`src/rtl/l2_spi_pkg.sv`:
```
// Shared L2 SPI definitions: default word width, FSM state type and bit-position helper.
package l2_spi_pkg;

  localparam int unsigned L2_DATA_W = 8;

  typedef enum logic {
    IDLE  = 1'b0,
    SHIFT = 1'b1
  } l2_state_e;

  // Position within the word that the cnt-th serial bit occupies.
  function automatic int unsigned l2_bit_pos(input int unsigned cnt,
                                             input int unsigned data_w,
                                             input bit          lsb_first);
    return lsb_first ? cnt : (data_w - 1 - cnt);
  endfunction

endpackage

```
`src/rtl/l2_recv_fifo.sv`:
```
// Small synchronous FIFO for received words; push while full is accepted only alongside a pop.
module l2_recv_fifo #(
  parameter int unsigned DATA_W = 8,
  parameter int unsigned DEPTH  = 4
) (
  input  logic              clk,
  input  logic              rst,
  input  logic              push_i,
  input  logic [DATA_W-1:0] data_i,
  input  logic              pop_i,
  output logic [DATA_W-1:0] head_o,
  output logic              full_o,
  output logic              empty_o
);

  localparam int unsigned AW = $clog2(DEPTH);

  logic [DATA_W-1:0] mem_q [DEPTH];
  logic [AW-1:0]     wr_ptr_q, rd_ptr_q;
  logic [AW:0]       count_q, count_d;
  logic              wr_en, rd_en;

  assign full_o  = (count_q == (AW+1)'(DEPTH));
  assign empty_o = (count_q == '0);
  assign head_o  = empty_o ? '0 : mem_q[rd_ptr_q];

  // A pop in the same cycle frees the slot a full-FIFO push needs.
  always_comb begin
    wr_en   = push_i & (~full_o | pop_i);
    rd_en   = pop_i & ~empty_o;
    count_d = count_q;
    case ({wr_en, rd_en})
      2'b10:   count_d = count_q + (AW+1)'(1);
      2'b01:   count_d = count_q - (AW+1)'(1);
      default: count_d = count_q;
    endcase
  end

  // Pointer and occupancy registers; pointers wrap naturally at DEPTH.
  always_ff @(posedge clk or posedge rst) begin
    if (rst) begin
      wr_ptr_q <= '0;
      rd_ptr_q <= '0;
      count_q  <= '0;
    end else begin
      if (wr_en) wr_ptr_q <= wr_ptr_q + AW'(1);
      if (rd_en) rd_ptr_q <= rd_ptr_q + AW'(1);
      count_q <= count_d;
    end
  end

  // Storage array; contents are don't-care while empty, head is masked instead.
  always_ff @(posedge clk) begin
    if (wr_en) mem_q[wr_ptr_q] <= data_i;
  end

endmodule

```
`src/rtl/l2_recv.sv`:
```
// L2 SPI receive path: samples strobed serial bits, assembles words, queues them for a consumer.
module l2_recv
  import l2_spi_pkg::*;
#(
  parameter int unsigned DATA_W     = L2_DATA_W,
  parameter int unsigned LSB_FIRST  = 1,
  parameter int unsigned FIFO_DEPTH = 4
) (
  input  logic              clk,
  input  logic              rst,
  input  logic              im_work_en,
  input  logic              im_work_pluse,
  input  logic              im_data,
  output logic [DATA_W-1:0] om_data,
  output logic              om_valid,
  input  logic              im_ready,
  output logic              om_finish,
  output logic              om_overrun,
  output logic              om_frame_err,
  input  logic              im_err_clr
);

  localparam int unsigned CW = $clog2(DATA_W);

  l2_state_e         state_q;
  logic [CW-1:0]     bit_cnt_q;
  logic [DATA_W-1:0] shift_q;
  logic [DATA_W-1:0] word_d;
  logic              finish_q, frame_err_q, overrun_q;
  logic              sample, last_bit, push, pop;
  logic              fifo_full, fifo_empty;

  // Word including the bit sampled this cycle, so the final strobe can push directly.
  always_comb begin
    sample   = (state_q == SHIFT) & im_work_en & im_work_pluse;
    last_bit = (bit_cnt_q == CW'(DATA_W - 1));
    word_d   = shift_q;
    word_d[CW'(l2_bit_pos(32'(bit_cnt_q), DATA_W, LSB_FIRST != 0))] = im_data;
    push     = sample & last_bit;
    pop      = ~fifo_empty & im_ready;
  end

  // Frame FSM: bit assembly, word-complete pulse and partial-word frame error.
  always_ff @(posedge clk or posedge rst) begin
    if (rst) begin
      state_q     <= IDLE;
      bit_cnt_q   <= '0;
      shift_q     <= '0;
      finish_q    <= 1'b0;
      frame_err_q <= 1'b0;
    end else begin
      finish_q    <= push;
      frame_err_q <= 1'b0;
      case (state_q)
        IDLE: begin
          bit_cnt_q <= '0;
          shift_q   <= '0;
          if (im_work_en) state_q <= SHIFT;
        end
        SHIFT: begin
          if (!im_work_en) begin
            state_q     <= IDLE;
            bit_cnt_q   <= '0;
            shift_q     <= '0;
            frame_err_q <= (bit_cnt_q != '0);
          end else if (im_work_pluse) begin
            if (last_bit) begin
              bit_cnt_q <= '0;
              shift_q   <= '0;
            end else begin
              bit_cnt_q <= bit_cnt_q + CW'(1);
              shift_q   <= word_d;
            end
          end
        end
        default: state_q <= IDLE;
      endcase
    end
  end

  // Sticky overrun: a word arrived with no free slot; setting beats clearing.
  always_ff @(posedge clk or posedge rst) begin
    if (rst) begin
      overrun_q <= 1'b0;
    end else if (push & fifo_full & ~pop) begin
      overrun_q <= 1'b1;
    end else if (im_err_clr) begin
      overrun_q <= 1'b0;
    end
  end

  l2_recv_fifo #(
    .DATA_W (DATA_W),
    .DEPTH  (FIFO_DEPTH)
  ) u_fifo (
    .clk     (clk),
    .rst     (rst),
    .push_i  (push),
    .data_i  (word_d),
    .pop_i   (pop),
    .head_o  (om_data),
    .full_o  (fifo_full),
    .empty_o (fifo_empty)
  );

  assign om_valid     = ~fifo_empty;
  assign om_finish    = finish_q;
  assign om_overrun   = overrun_q;
  assign om_frame_err = frame_err_q;

endmodule

```
`config.mk`:
```
export PLATFORM = asap7
export DESIGN_NAME = l2_recv
export DESIGN_NICKNAME = d
export VERILOG_FILES = /design/src/rtl/l2_spi_pkg.sv /design/src/rtl/l2_recv_fifo.sv /design/src/rtl/l2_recv.sv
export SDC_FILE = /design/constraint.sdc
export NUM_CORES = 1
export LEC_CHECK = 0
export BUFFER_PORTS_ARGS = -buffer_cell BUFx3_ASAP7_75t_R
export CAP_MARGIN = 20
export CORE_ASPECT_RATIO = 2
export CORE_UTILIZATION = 45
export CORNER = BC
export CTS_CLUSTER_DIAMETER = 15
export CTS_CLUSTER_SIZE = 20
export DETAILED_ROUTE_END_ITERATION = 6
export GPL_TIMING_DRIVEN = 1
export PLACE_DENSITY = 0.74
export SETUP_SLACK_MARGIN = 5.0
export SLEW_MARGIN = 40
export SYNTH_ARGS = -nofsm -noshare
export SYNTH_HDL_FRONTEND = slang
export SYNTH_SLANG_ARGS = --single-unit
```
`constraint.sdc`:
```
# times in ps, capacitances in fF
create_clock -name clk -period 250 [get_ports clk]
set_clock_uncertainty 10 [all_clocks]
set_input_delay 25 -clock clk [delete_from_list [all_inputs] [get_ports clk]]
set_output_delay 25 -clock clk [all_outputs]
set_load 3 [all_outputs]
```
---- Word level (Yosys, flattened, before mapping) ----
Memories as Yosys holds them, arrays and structs flattened.
Cells that the tools add are included.
operators by class
  multiply operators ...................... 0
  equal/unequal tests ..................... 5
  multiplexer cells ....................... 20
  order comparisons ....................... 2
  reduce and logical (&&, ||, !) cells .... 5
  divide/modulo/power cells ............... 0
  bitwise gates (word level) .............. 13
  shift operators ......................... 0
  $add $sub $neg .......................... 5
operators with widths
  kind                   number
  $mux W8                4
  $pmux W8 S2            1
  $pmux W3 S2            2
  $mux W3                3
  $and A1 B1 Y1          8
  $bwmux W8              1
  $mux W1                8
  $add A3 B1 Y3 const B  2
  $eq A3 B3 Y1 const B   2
  $add A2 B1 Y2 const B  2
  $lt A3 B4 Y1 const B   1
  $not A1 Y1             4
  $reduce_bool A2 Y1     2
  $demux W1 S3           1
  $ge A3 B1 Y1 const B   1
  $logic_not A3 Y1       1
  $ne A3 B3 Y1 const B   1
  $reduce_bool A3 Y1     1
  $sub A3 B1 Y3 const B  1
  $eq A2 B1 Y1 const B   1
  $eq A2 B2 Y1 const B   1
  $logic_and A1 B1 Y1    1
  $or A1 B1 Y1           1
storage, ports and cells
  bits in latches ......................... 0
  memories kept ........................... 1
  bits of input ports ..................... 7
  output and inout bits ................... 12
  memory bits (writable) .................. 32
  ROM bits ................................ 0
  register bits after elaboration ......... 22
memory list
  memory        depth  width  read ports  clocked after memory_dff  write ports  line                text
  u_fifo.mem_q  4      8      1           0                         1            l2_recv_fifo.sv:18  logic [DATA_W-1:0] mem_q [DEPTH];

---- Logic depth before layout (Yosys ltp) ----
Gate-level depths: netlist of run 1.
  depth after elaboration ................. 9
  mapped depth ............................ 8

---- Hierarchy ----
Synthesis of run 1 repeated with hierarchy kept, for this count alone.
second synthesis, totals
  cells, all modules ...................... 319
  area, all modules ....................... 41.611 µm²
by module, submodules not included
  module        cells an instance  instances  area an instance (µm²)  sequential area each (µm²)
  l2_recv_fifo  222                1          28.781                  11.985
  l2_recv       97                 1          12.830                  5.686

---- Worst setup path after synthesis of run 1 ----
Ideal clock, no wire load.
  path kind ............................... reg-to-reg
  start point ............................. reg bit_cnt_q[1]
  end point ............................... mem u_fifo.mem_q[1][0]
  arrival ................................. 205.2 ps
  data required time ...................... 224.9 ps
  period minus slack after synthesis ...... 230.2 ps
  cell stages (with the launch flop) ...... 9
  slack ................................... 19.8 ps
  path buffers ............................ 3
  cell sequence ........................... DFFASRHQNx1 BUFx6f OR3x1 OR4x2 BUFx6f OR4x1 BUFx6f NAND2x1 OA21x2
on the way
  longest elaborated chain between the ends .. 5
  elaborated cells between the ends (all ways) .. 11
  classes of those cells .................. order compare: 2; eq/ne: 1; mux: 5; bitwise: 2; reduce/logical: 1
RTL lines
  element                                                                     line                               text
  start, declared                                                             l2_recv.sv:26                      logic [CW-1:0] bit_cnt_q;
  start signal, assigned                                                      l2_recv.sv:71                      bit_cnt_q <= bit_cnt_q + CW'(1);
  $lt A3 B4 Y1 (not written as such) (tied with other cells)                  l2_recv.sv:38                      word_d[CW'(l2_bit_pos(32'(bit_cnt_q), DATA_W, LSB_FIRST != 0))] = im_data;
  $logic_and A1 B1 Y1 (not written as such) or $and A1 B1 Y1 (tied branches)  l2_recv.sv:38, l2_recv.sv:39
  $mux W1 (not written as such) or $and A1 B1 Y1 (tied branches)              l2_recv.sv:38, l2_recv_fifo.sv:29
  $demux W1 S3 or $mux W1 (tied branches)                                     l2_recv.sv:38, l2_recv_fifo.sv:54
  $bwmux W8 or $mux W1 (tied branches)                                        l2_recv.sv:38, l2_recv_fifo.sv:54
  end, declared                                                               l2_recv_fifo.sv:18
Several ways; a longest one is shown, not always the timed one.

---- Worst setup path after layout of run 1 ----
  start point ............................. reg u_fifo.rd_ptr_q[1]
  end point ............................... out om_data[6]
on the way
  longest elaborated chain between the ends .. 2
RTL lines
  element                 line                text
  start, declared         l2_recv_fifo.sv:19  logic [AW-1:0] wr_ptr_q, rd_ptr_q;
  start signal, assigned  l2_recv_fifo.sv:47  if (rd_en) rd_ptr_q <= rd_ptr_q + AW'(1);
  $mem_v2 Z4 W8           -
  $mux W8                 l2_recv_fifo.sv:25  assign head_o = empty_o ? '0 : mem_q[rd_ptr_q];
  end, declared           l2_recv.sv:14       output logic [DATA_W-1:0] om_data,
Every way passes these cells.

==> impl_results.md, run 1 <==
- RSZ-0062 raised after global routing: false
- Skew-Pair Late Insertion Delay: 45 ps
- Layout overhead on the synthesized area: 14.2%
- Seq/Total Area, Yosys: 43.8%
- Yosys warning count: 1
- Critical Setup Path Class: flop to primary output
- Commonest non-fill, non-tap cell in the layout: INVx1
- Final hold vios: 0
- Initial DRT Pass Iterations: 4
- Post-Route WL: 674 um
- Gr ovfl total: 0
- Fmax: 4230 MHz
- Critical path's top delay family: buffers and inverters
- Power density over the cells: 13400 nW/um^2
- Synth Instances: 301
- Root Buffer: BUFx4
- Setup ws final: 13.6 ps
- CTS tree: built
- All-Layer GR Usage: 6.40%
- Count of cell types in the netlist: 26
- Cell repeated most along the worst path: BUFx3
- Hold WS: 1.39 ps
- Commonest non-fill, non-tap cells in the layout: INVx1, NAND2x1, DFFHQNx1
- Hold Crit Class: primary input to flop
- RR Startpoint: bit_cnt_q[1]
- Placed instance area: 44.6 um^2
- # IOs: 19
- Final setup fails: 0
- Vias in the first global route: 2527
- Hold Path End: u_fifo.rd_ptr_q[0]
- GRT M4 Usage: 1.19%
- Yosys reg bits: 54
- Die ar.: 134 um^2
- Cell breakdown of the critical path: BUFx3 -> NAND2x1 -> OA211x2 -> OA21x2 -> BUFx3
- R2R depth: 5
- Slew Limit Fails: 0
- DR WL/cell: 1.51 um
- Routed length on M2: 233 um
- Peak VDD IR: 2900 uV
- Synth Cell Area: 40.4 um^2
- GR Layer Usage M2: 11.7%
- Status: finished clean
- Critical path's largest stage delay: 41 ps
- # DRC: 0
- Relative slew slack: 55.8%
- Core area: 87.9 um^2
- Die height: 15.4 um
- Dpl hpwl: 526 um
- Finished layout cell area: 46.1 um^2
- Lkg Pwr: 28.3 nW
- First-pass GRT wire length: 1120 um
- Cts bufs inserted: 5
- Mean post-synth cell area: 0.134 um^2
- Hold Crit Start: im_ready
- Buf/Inv on CP: 2
- CP startpoint kind: flop
- Reg clk slew, reported paths: 21 ps
- Wire length on M4: 25 um
- Req. time, crit path: 215 ps
- DR vias/cell: 5.98
- # rows: 49
- Final net count: 353
- Max Buffers Root-to-Sink: 2
- Fin crit share: 94.6%
- Slowest cell on crit path: DFFASRHQNx1
- Capture point of the worst reg-to-reg path: u_fifo.mem_q[2][6]
- Via Count: 2663
- Routed wl M3: 399 um
- Max H-tree Level: 2
- Pin count of the biggest net entering global routing: 34
- Crit path time final: 236 ps
- First DRT Iteration DRCs: 43
- R2r setup slk: 21 ps
- Grt M3 use: 15.4%
- Sum of negative setup slack: 0 ps
- # Max-Cap Violations: 0
- ANT cells: 0
- GPL Wtd Cong: 0.502
- Post-CTS Setup Bufs: 0
- Hold Path Depth: 4
- CP arrival: 201 ps
- Count of clock tree sinks: 54
- Gr busiest metal: M3
- Die width: 8.70 um
- Number of port buffers: 18
- Dpl ws: 22.0 ps
- Worst-Margin Slew: 141 ps
- Routed Antenna Nets: 0
- Initial Util: 45.9%
- Share of layout cells above drive strength 1: 35.2%
- CP Capture Type: primary output
- Max FO, Critical Path: 33
==> worst min-delay path: cells and delay by family <==
kind / cells / cell delay [ps]
AOI/OAI and AO/OA: 1 / 9
buffers and inverters: 2 / 26
and+or+nand+nor: 1 / 9
==> kinds of logic (layout without fill, tap and decap cells) <==
kind of cell / after synthesis / count (layout) / share of synthesized area, %
simple gates: 102 / 102 / 23.2
buf+inv: 57 / 82 / 8.74
compound gates: 84 / 84 / 23.0
xor+xnor: 3 / 3 / 1.19
flops: 54 / 54 / 43.8
other cells: 1 / 22 / 0.108
==> layer usage <==
metal  vias to the layer above  part of all wire, %
M2                        1477                   35
M7                           -                    0
M1                        1082                    -
M6                           0                    0
M3                          89                   59
M5                           0                  2.4
M4                          15                  3.7
==> per-stage QoR <==
stage / power (mW) / cells / util (%)
finish: 0.618 / 445 / 52.4
global route: 0.637 / 445 / 52.4
CTS: 0.622 / 445 / 52.4
detailed placement: 0.462 / 427 / 50.7
global placement: 0.460 / 427 / 50.7
floorplan: 0.450 / 322 / -
==> cell type report <==
type	count	area [um^2]
clock buffers	6	0.627
repair buffers	36	3.00
inverters	38	1.72
flip-flops and latches	54	17.7
well taps	98	2.86
multi-input cells	189	19.1
tie cells	22	0.962
fillers	478	41.8
clock inverters	2	0.117
==> what timing repair did <==
| item | in CTS | in global routing |
|---|---|---|
| hold buffers | 10 | 0 |
| endpoints found under the setup margin | 8 | 8 |
| resized for setup | 1 | 1 |
| cloned | 0 | 0 |
| endpoints found under the hold margin | 8 | 0 |
| pin swaps | 0 | 0 |
==> worst max path at each step <==
stage                     depth (start not counted)  slack (ps)                 end               start
after floorplan                                   8          20  u_fifo.mem_q[1][0]        bit_cnt_q[1]
after global placement                            5          26  u_fifo.mem_q[3][6]        bit_cnt_q[1]
after detailed placement                          5          22  u_fifo.mem_q[2][6]        bit_cnt_q[0]
after CTS                                         4           8          om_data[5]   u_fifo.count_q[2]
after global routing                              5           7          om_data[6]  u_fifo.rd_ptr_q[1]
final                                             5          14          om_data[6]  u_fifo.rd_ptr_q[1]
==> registers in the layout (all words and copies together), names as in the netlist <==
| name | count |
|---|---|
| u_fifo.count_q | 3 |
| om_frame_err | 1 |
| om_finish | 1 |
| u_fifo.wr_ptr_q | 2 |
| u_fifo.mem_q | 32 |
| shift_q | 8 |
| om_overrun | 1 |
| state_q | 1 |
| bit_cnt_q | 3 |
| u_fifo.rd_ptr_q | 2 |
==> where the power goes <==
part / total, mW / switching (mW) / leakage, nW / internal (mW)
sequential: 0.297 / 0.0110 / 7.00 / 0.286
combinational: 0.157 / 0.0827 / 20.8 / 0.0739
clock: 0.164 / 0.103 / 0.533 / 0.0612
==> cells in the mapped netlist, drive strengths merged <==
master,count,area (um^2)
INV,38,1.71
NOR3,1,0.160
OR4,8,0.831
BUF,19,1.82
NOR2,6,0.525
OA21,31,3.16
AO21,13,1.14
OR2,4,0.350
OA211,16,1.87
DFFASRHQN,22,8.34
AOI211,1,0.175
AND4,11,1.20
AOI21,14,1.63
AND3,11,0.962
AND2,16,1.40
DFFHQN,32,9.33
AO22,1,0.131
OAI22,8,1.17
NAND2,35,3.06
OR3,10,0.875
XNOR2,3,0.481
TIEHI,1,0.0437
Power figures use the tool's default switching activity.
==> run 2: changes to the inputs <==
Settings changed: CTS_BUF_LIST set to BUFx8_ASAP7_75t_R, PLACE_DENSITY 0.74 to 0.65.
Clock period 250 ps to 240 ps, I/O delays scaled along.
==> run 2 against run 1 <==
  * Core utilization is 0.78 points higher
  * Largest cell class unchanged
  * Setup slack better by 2.9 ps
  * Sequential share of layout area is 0.56 points lower
  * Design area is 1.5% higher
  * Clock-buffer cell count is 1 lower
  * Register-to-register slack better by 6 ps
  * Total power is 15% higher
==> impl_results.md, run 2 (synthesis results as in run 1) <==
- Initial DRT Pass Iterations: 2 (-2)
- Share of layout cells above drive strength 1: 35.2% (unchanged)
- Number of port buffers: 18 (unchanged)
- Fmax: 4470 MHz
- CTS tree: built
- DR WL/cell: 1.52 um (+0.15%)
- First DRT Iteration DRCs: 86 (+100%)
- Post-Route WL: 675 um (+0.15%)
- First-pass GRT wire length: 1160 um (+3.5%)
- Setup ws final: 16.4 ps (+2.87 ps)
- Slew Limit Fails: 0 (unchanged)
- GRT M4 Usage: 1.55% (+0.37 points)
- Grt M3 use: 15.1% (-0.31 points)
- Vias in the first global route: 2594 (+2.7%)
- Max FO, Critical Path: 33 (unchanged)
- Core area: 87.9 um^2 (unchanged)
- Top reg by flops: u_fifo.mem_q
- Crit path time final: 224 ps
- Finished layout cell area: 46.8 um^2 (+1.5%)
- Routed wl M3: 385 um (-3.5%)
- Final hold vios: 0 (unchanged)
- Dpl hpwl: 528 um (+0.40%)
- Fin util: 53.2% (+0.78 points)
- CP arrival: 190 ps (-12 ps)
- Count of clock tree sinks: 54 (unchanged)
- Final Non-Filler Cells: 445 (unchanged)
- Power density over the cells: 15200 nW/um^2 (+13%)
- Final setup fails: 0 (unchanged)
- Largest register FFs: 32 (unchanged)
- # rows: 49 (unchanged)
- Max H-tree Level: 2 (unchanged)
- Pin count of the biggest net entering global routing: 34 (unchanged)
- CP startpoint kind: flop
- Final Total Pwr: 709 uW (+15%)
- Placed instance area: 44.8 um^2 (+0.39%)
- Hold WS: 5.76 ps (+4.37 ps)
- Die ar.: 134 um^2 (unchanged)
- Reg clk slew, reported paths: 16 ps (-5 ps)
- Final net count: 353 (unchanged)
- Req. time, crit path: 206 ps (-9 ps)
- Hold Crit Class: primary input to flop
- Via Count: 2615 (-1.8%)
- Gr busiest metal: M3
- # DRC: 0 (unchanged)
- Inst Count DP: 429 (+0.47%)
- Gr ovfl total: 0 (unchanged)
- RSZ-0062 raised after global routing: false
- Commonest non-fill, non-tap cells in the layout: INVx1, NAND2x1, DFFHQNx1
- DR vias/cell: 5.88 (-1.8%)
- Peak VDD IR: 4780 uV (+65%)
- Status: finished clean
- Cts bufs inserted: 5 (unchanged)
- # IOs: 19 (unchanged)
- Relative slew slack: 56.6% (+0.77 points)
- GR Layer Usage M2: 12.7% (+1.0 points)
- Critical Setup Path Class: flop to primary output
- Sum of negative setup slack: 0 ps (unchanged)
- All-Layer GR Usage: 6.59% (+0.19 points)
- Skew-Pair Late Insertion Delay: 38 ps (-6 ps)
- Max Buffers Root-to-Sink: 2 (unchanged)
- FILL cells: 540 (+13%)
- Worst-Margin Slew: 139 ps (-2.45 ps)
- Layout overhead on the synthesized area: 15.9%
- Routed length on M2: 241 um (+3.4%)
- Commonest non-fill, non-tap cell in the layout: INVx1
- Initial Util: 45.9% (unchanged)
- Largest registers: u_fifo.mem_q (32), shift_q (8)
- Dpl ws: 25.5 ps (+3.50 ps)
- Die width: 8.70 um (unchanged)
- Routed Antenna Nets: 0 (unchanged)
- Die height: 15.4 um (unchanged)
- Root Buffer: BUFx8
- GPL Wtd Cong: 0.509 (+1.3%)
- Fin crit share: 93.1%
- Wire length on M4: 30 um (+20%)
- Lkg Pwr: 28.9 nW (+2.1%)
- CP Capture Type: primary output
- # Max-Cap Violations: 0 (unchanged)
- ANT cells: 0 (unchanged)
[run 2: repair_timing]
| action | in CTS | in global routing |
|---|---|---|
| endpoints found under the setup margin | 0 | 8 |
| resized for setup | 0 | 4 |
| endpoints found under the hold margin | 8 | 0 |
| setup buffers | 0 | 0 |
| hold buffers | 8 | 0 |
[run 2: final timing paths]
kind,startpoint,slack (ps),cells past startpoint,endpoint
max reg2reg,bit_cnt_q[1],28,5,u_fifo.mem_q[2][4]
min in group asynchronous,rst,8,2,om_overrun
min reg2reg,u_fifo.mem_q[0][2],27,1,u_fifo.mem_q[0][2]
max,u_fifo.rd_ptr_q[1],16,5,om_data[6]
min,im_ready,6,4,u_fifo.rd_ptr_q[0]
max in group asynchronous,rst,191,2,shift_q[3]
[run 2: report_power, final]
group / switching, mW / internal (mW)
Combinational: 0.0930 / 0.0818
Sequential: 0.00498 / 0.299
Clock: 0.124 / 0.105
[run 2: worst max-delay path, cell delays in order (launching register included)]
cell	delay (ps)
DFFASRHQNx1	40
BUFx5	28
NAND2x1	18
OA211x2	21
OA21x2	16
BUFx3	14
[run 2: area by class of cell]
type                       instances  area [um^2]  share of cell area, %
clock buffer                       5        0.875                   1.87
clock inverter                     3        0.510                   1.09
inverter                          38         1.71                   3.65
multi-input combinational        189         19.1                   40.9
sequential                        54         17.7                   37.8
tap                               98         2.86                   6.11
tie                               22        0.962                   2.06
timing repair buffer              36         3.06                   6.55
[run 2: per-layer routing]
layer  part of all wire [%]  vias to the layer above
M4                      4.4                       15
M3                       57                       70
M6                        0                        0
M7                        0                        -
M2                       36                     1448
M5                      2.5                        0
M1                        -                     1082
==> run 3: changes to the inputs <==
Settings changed: BUFFER_PORTS_ARGS -buffer_cell BUFx3_ASAP7_75t_R to -buffer_cell BUFx2_ASAP7_75t_R.
==> run 3 against run 2 <==
  * Critical path depth stayed put
  * Total power down 2.1%
  * Die area unchanged
  * Core utilization is 0.81 points lower
  * Hold slack lost 5.2 ps
  * Routed wire length down 1.0%
  * Sequential share of layout area is 0.59 points higher
  * Via count is 0.19% higher
==> impl_results.md, run 3 (synthesis results as in run 1) <==
- # DRC: 0 (unchanged)
- Fmax: 4340 MHz (-3.0%)
- Count of clock tree sinks: 54 (unchanged)
- Layout overhead on the synthesized area: 14.1%
- Root Buffer: BUFx8
- Critical Setup Path Class: flop to primary output
- Lkg Pwr: 28.2 nW (-2.6%)
- Relative slew slack: 57.6% (+1.0 points)
- Share of layout cells above drive strength 1: 34.8% (-0.38 points)
- FILL cells: 483 (-11%)
- Max H-tree Level: 2 (unchanged)
- Routed Antenna Nets: 0 (unchanged)
- CTS tree: built
- CP startpoint kind: flop
- CP arrival: 196 ps (+7 ps)
- Status: finished clean
- Dpl hpwl: 519 um (-1.7%)
- Die width: 8.70 um (unchanged)
- Core area: 87.9 um^2 (unchanged)
- Worst Setup SP: u_fifo.rd_ptr_q[1]
- Gr ovfl total: 0 (unchanged)
- ANT cells: 0 (unchanged)
- GRT M4 Usage: 1.34% (-0.21 points)
- Peak VDD IR: 4650 uV (-2.7%)
- Gr busiest metal: M3
- Footprint of the multi-input gates: 19.1 um^2 (unchanged)
- All-Layer GR Usage: 6.53% (-0.053 points)
- Final hold vios: 0 (unchanged)
- Max FO, Critical Path: 33 (unchanged)
- Commonest non-fill, non-tap cell in the layout: INVx1
- Die ar.: 134 um^2 (unchanged)
- Vias in the first global route: 2533 (-2.4%)
- Hold Crit Class: primary input to flop
- DR vias/cell: 5.91 (+0.64%)
- RR Startpoint: bit_cnt_q[2]
- Number of port buffers: 18 (unchanged)
- Crit path time final: 230 ps (+6.81 ps)
- Pin count of the biggest net entering global routing: 34 (unchanged)
- First-pass GRT wire length: 1150 um (-1.5%)
- Reg clk slew, reported paths: 16 ps (about the same)
- R2r setup slk: 27 ps (about the same)
- DR WL/cell: 1.51 um (-0.59%)
- Skew-Pair Late Insertion Delay: 39 ps (about the same)
- Grt M3 use: 15.0% (-0.090 points)
- Commonest non-fill, non-tap cells in the layout: INVx1, NAND2x1, DFFHQNx1
- Capture point of the worst reg-to-reg path: u_fifo.mem_q[2][5]
- Largest register FFs: 32 (unchanged)
- Fin crit share: 96.0% (+2.8 points)
- Register Area: 17.7 um^2 (unchanged)
- Final setup fails: 0 (unchanged)
- GPL Wtd Cong: 0.514 (+1.0%)
- Final net count: 351 (-0.57%)
- Req. time, crit path: 206 ps (about the same)
- Fin util: 52.4% (-0.81 points)
- # Max-Cap Violations: 0 (unchanged)
- Slew Limit Fails: 0 (unchanged)
- CP Capture Type: primary output
- # rows: 49 (unchanged)
- Sum of negative setup slack: 0 ps (unchanged)
- RSZ-0062 raised after global routing: false
- Post-Route WL: 668 um (-1.0%)
- Cts bufs inserted: 5 (unchanged)
- Via Count: 2620 (+0.19%)
- Hold WS: 0.528 ps (-5.24 ps)
- Setup ws final: 9.64 ps (-6.81 ps)
- Die height: 15.4 um (unchanged)
- R2R depth: 5 (unchanged)
- GR Layer Usage M2: 13.0% (+0.22 points)
- First DRT Iteration DRCs: 60 (-30%)
- Max Buffers Root-to-Sink: 2 (unchanged)
- # IOs: 19 (unchanged)
- Power density over the cells: 15100 nW/um^2 (-0.59%)
- Initial Util: 45.9% (unchanged)
- Top reg by flops: u_fifo.mem_q
- Final Total Pwr: 694 uW (-2.1%)
- Worst-Margin Slew: 136 ps (-3.23 ps)
- Initial DRT Pass Iterations: 3 (+1)
- Crit path capture: om_data[6]
- Dpl ws: 25.6 ps (+0.176 ps)
- Largest registers: u_fifo.mem_q (32), shift_q (8)
run 3: worst min path at each step:
stage,cells after the start,slack (ps),end,from
global placement,1,18,state_q,im_work_en
floorplan,0,4,state_q,im_work_en
detailed placement,1,18,state_q,im_work_en
global route,3,0.6,state_q,im_work_en
finish,3,0.5,state_q,im_work_en
CTS,4,0.7,om_overrun,im_err_clr
run 3: metal layers:
layer	up-vias	wire, um
M1	1078	-
M2	1442	242
M3	88	383
M4	12	26
M5	0	15
M6	0	0
M7	-	0
run 3: per-stage QoR:
step / std cells / instance area (um^2)
4_1_cts: 443 / 46.0
3_3_place_gp: 429 / 44.5
5_1_grt: 443 / 46.1
3_5_place_dp: 429 / 44.5
2_1_floorplan: 322 / 41.3
6_report: 443 / 46.1
run 3: final cells by class:
cell class,count,area share [%]
Tap cell,98,6.20
Clock buffer,5,1.90
Sequential cell,54,38.4
Tie cell,22,2.09
Inverter,38,3.70
Multi-Input combinational cell,189,41.5
Timing Repair Buffer,34,5.73
Clock inverter,3,0.475
run 3: report_power, final:
group | switching [mW] | internal (mW)
Clock | 0.117 | 0.101
Combinational | 0.0919 | 0.0796
Sequential | 0.00487 | 0.300
Total | 0.213 | 0.480
run 3: worst max-delay path: stages (launching register included):
cell and delay, ps:
DFFASRHQNx1 39, BUFx4 34, NAND2x1 19, OA211x2 21, OA21x2 16, BUFx2 16
run 3: repair_timing:
| item | 4_1_cts | 5_1_grt |
|---|---|---|
| endpoints found under the setup margin | 0 | 8 |
| resized for setup | 0 | 2 |
| setup buffers | 0 | 0 |
| hold buffers | 6 | 0 |
| endpoints found under the hold margin | 7 | 0 |
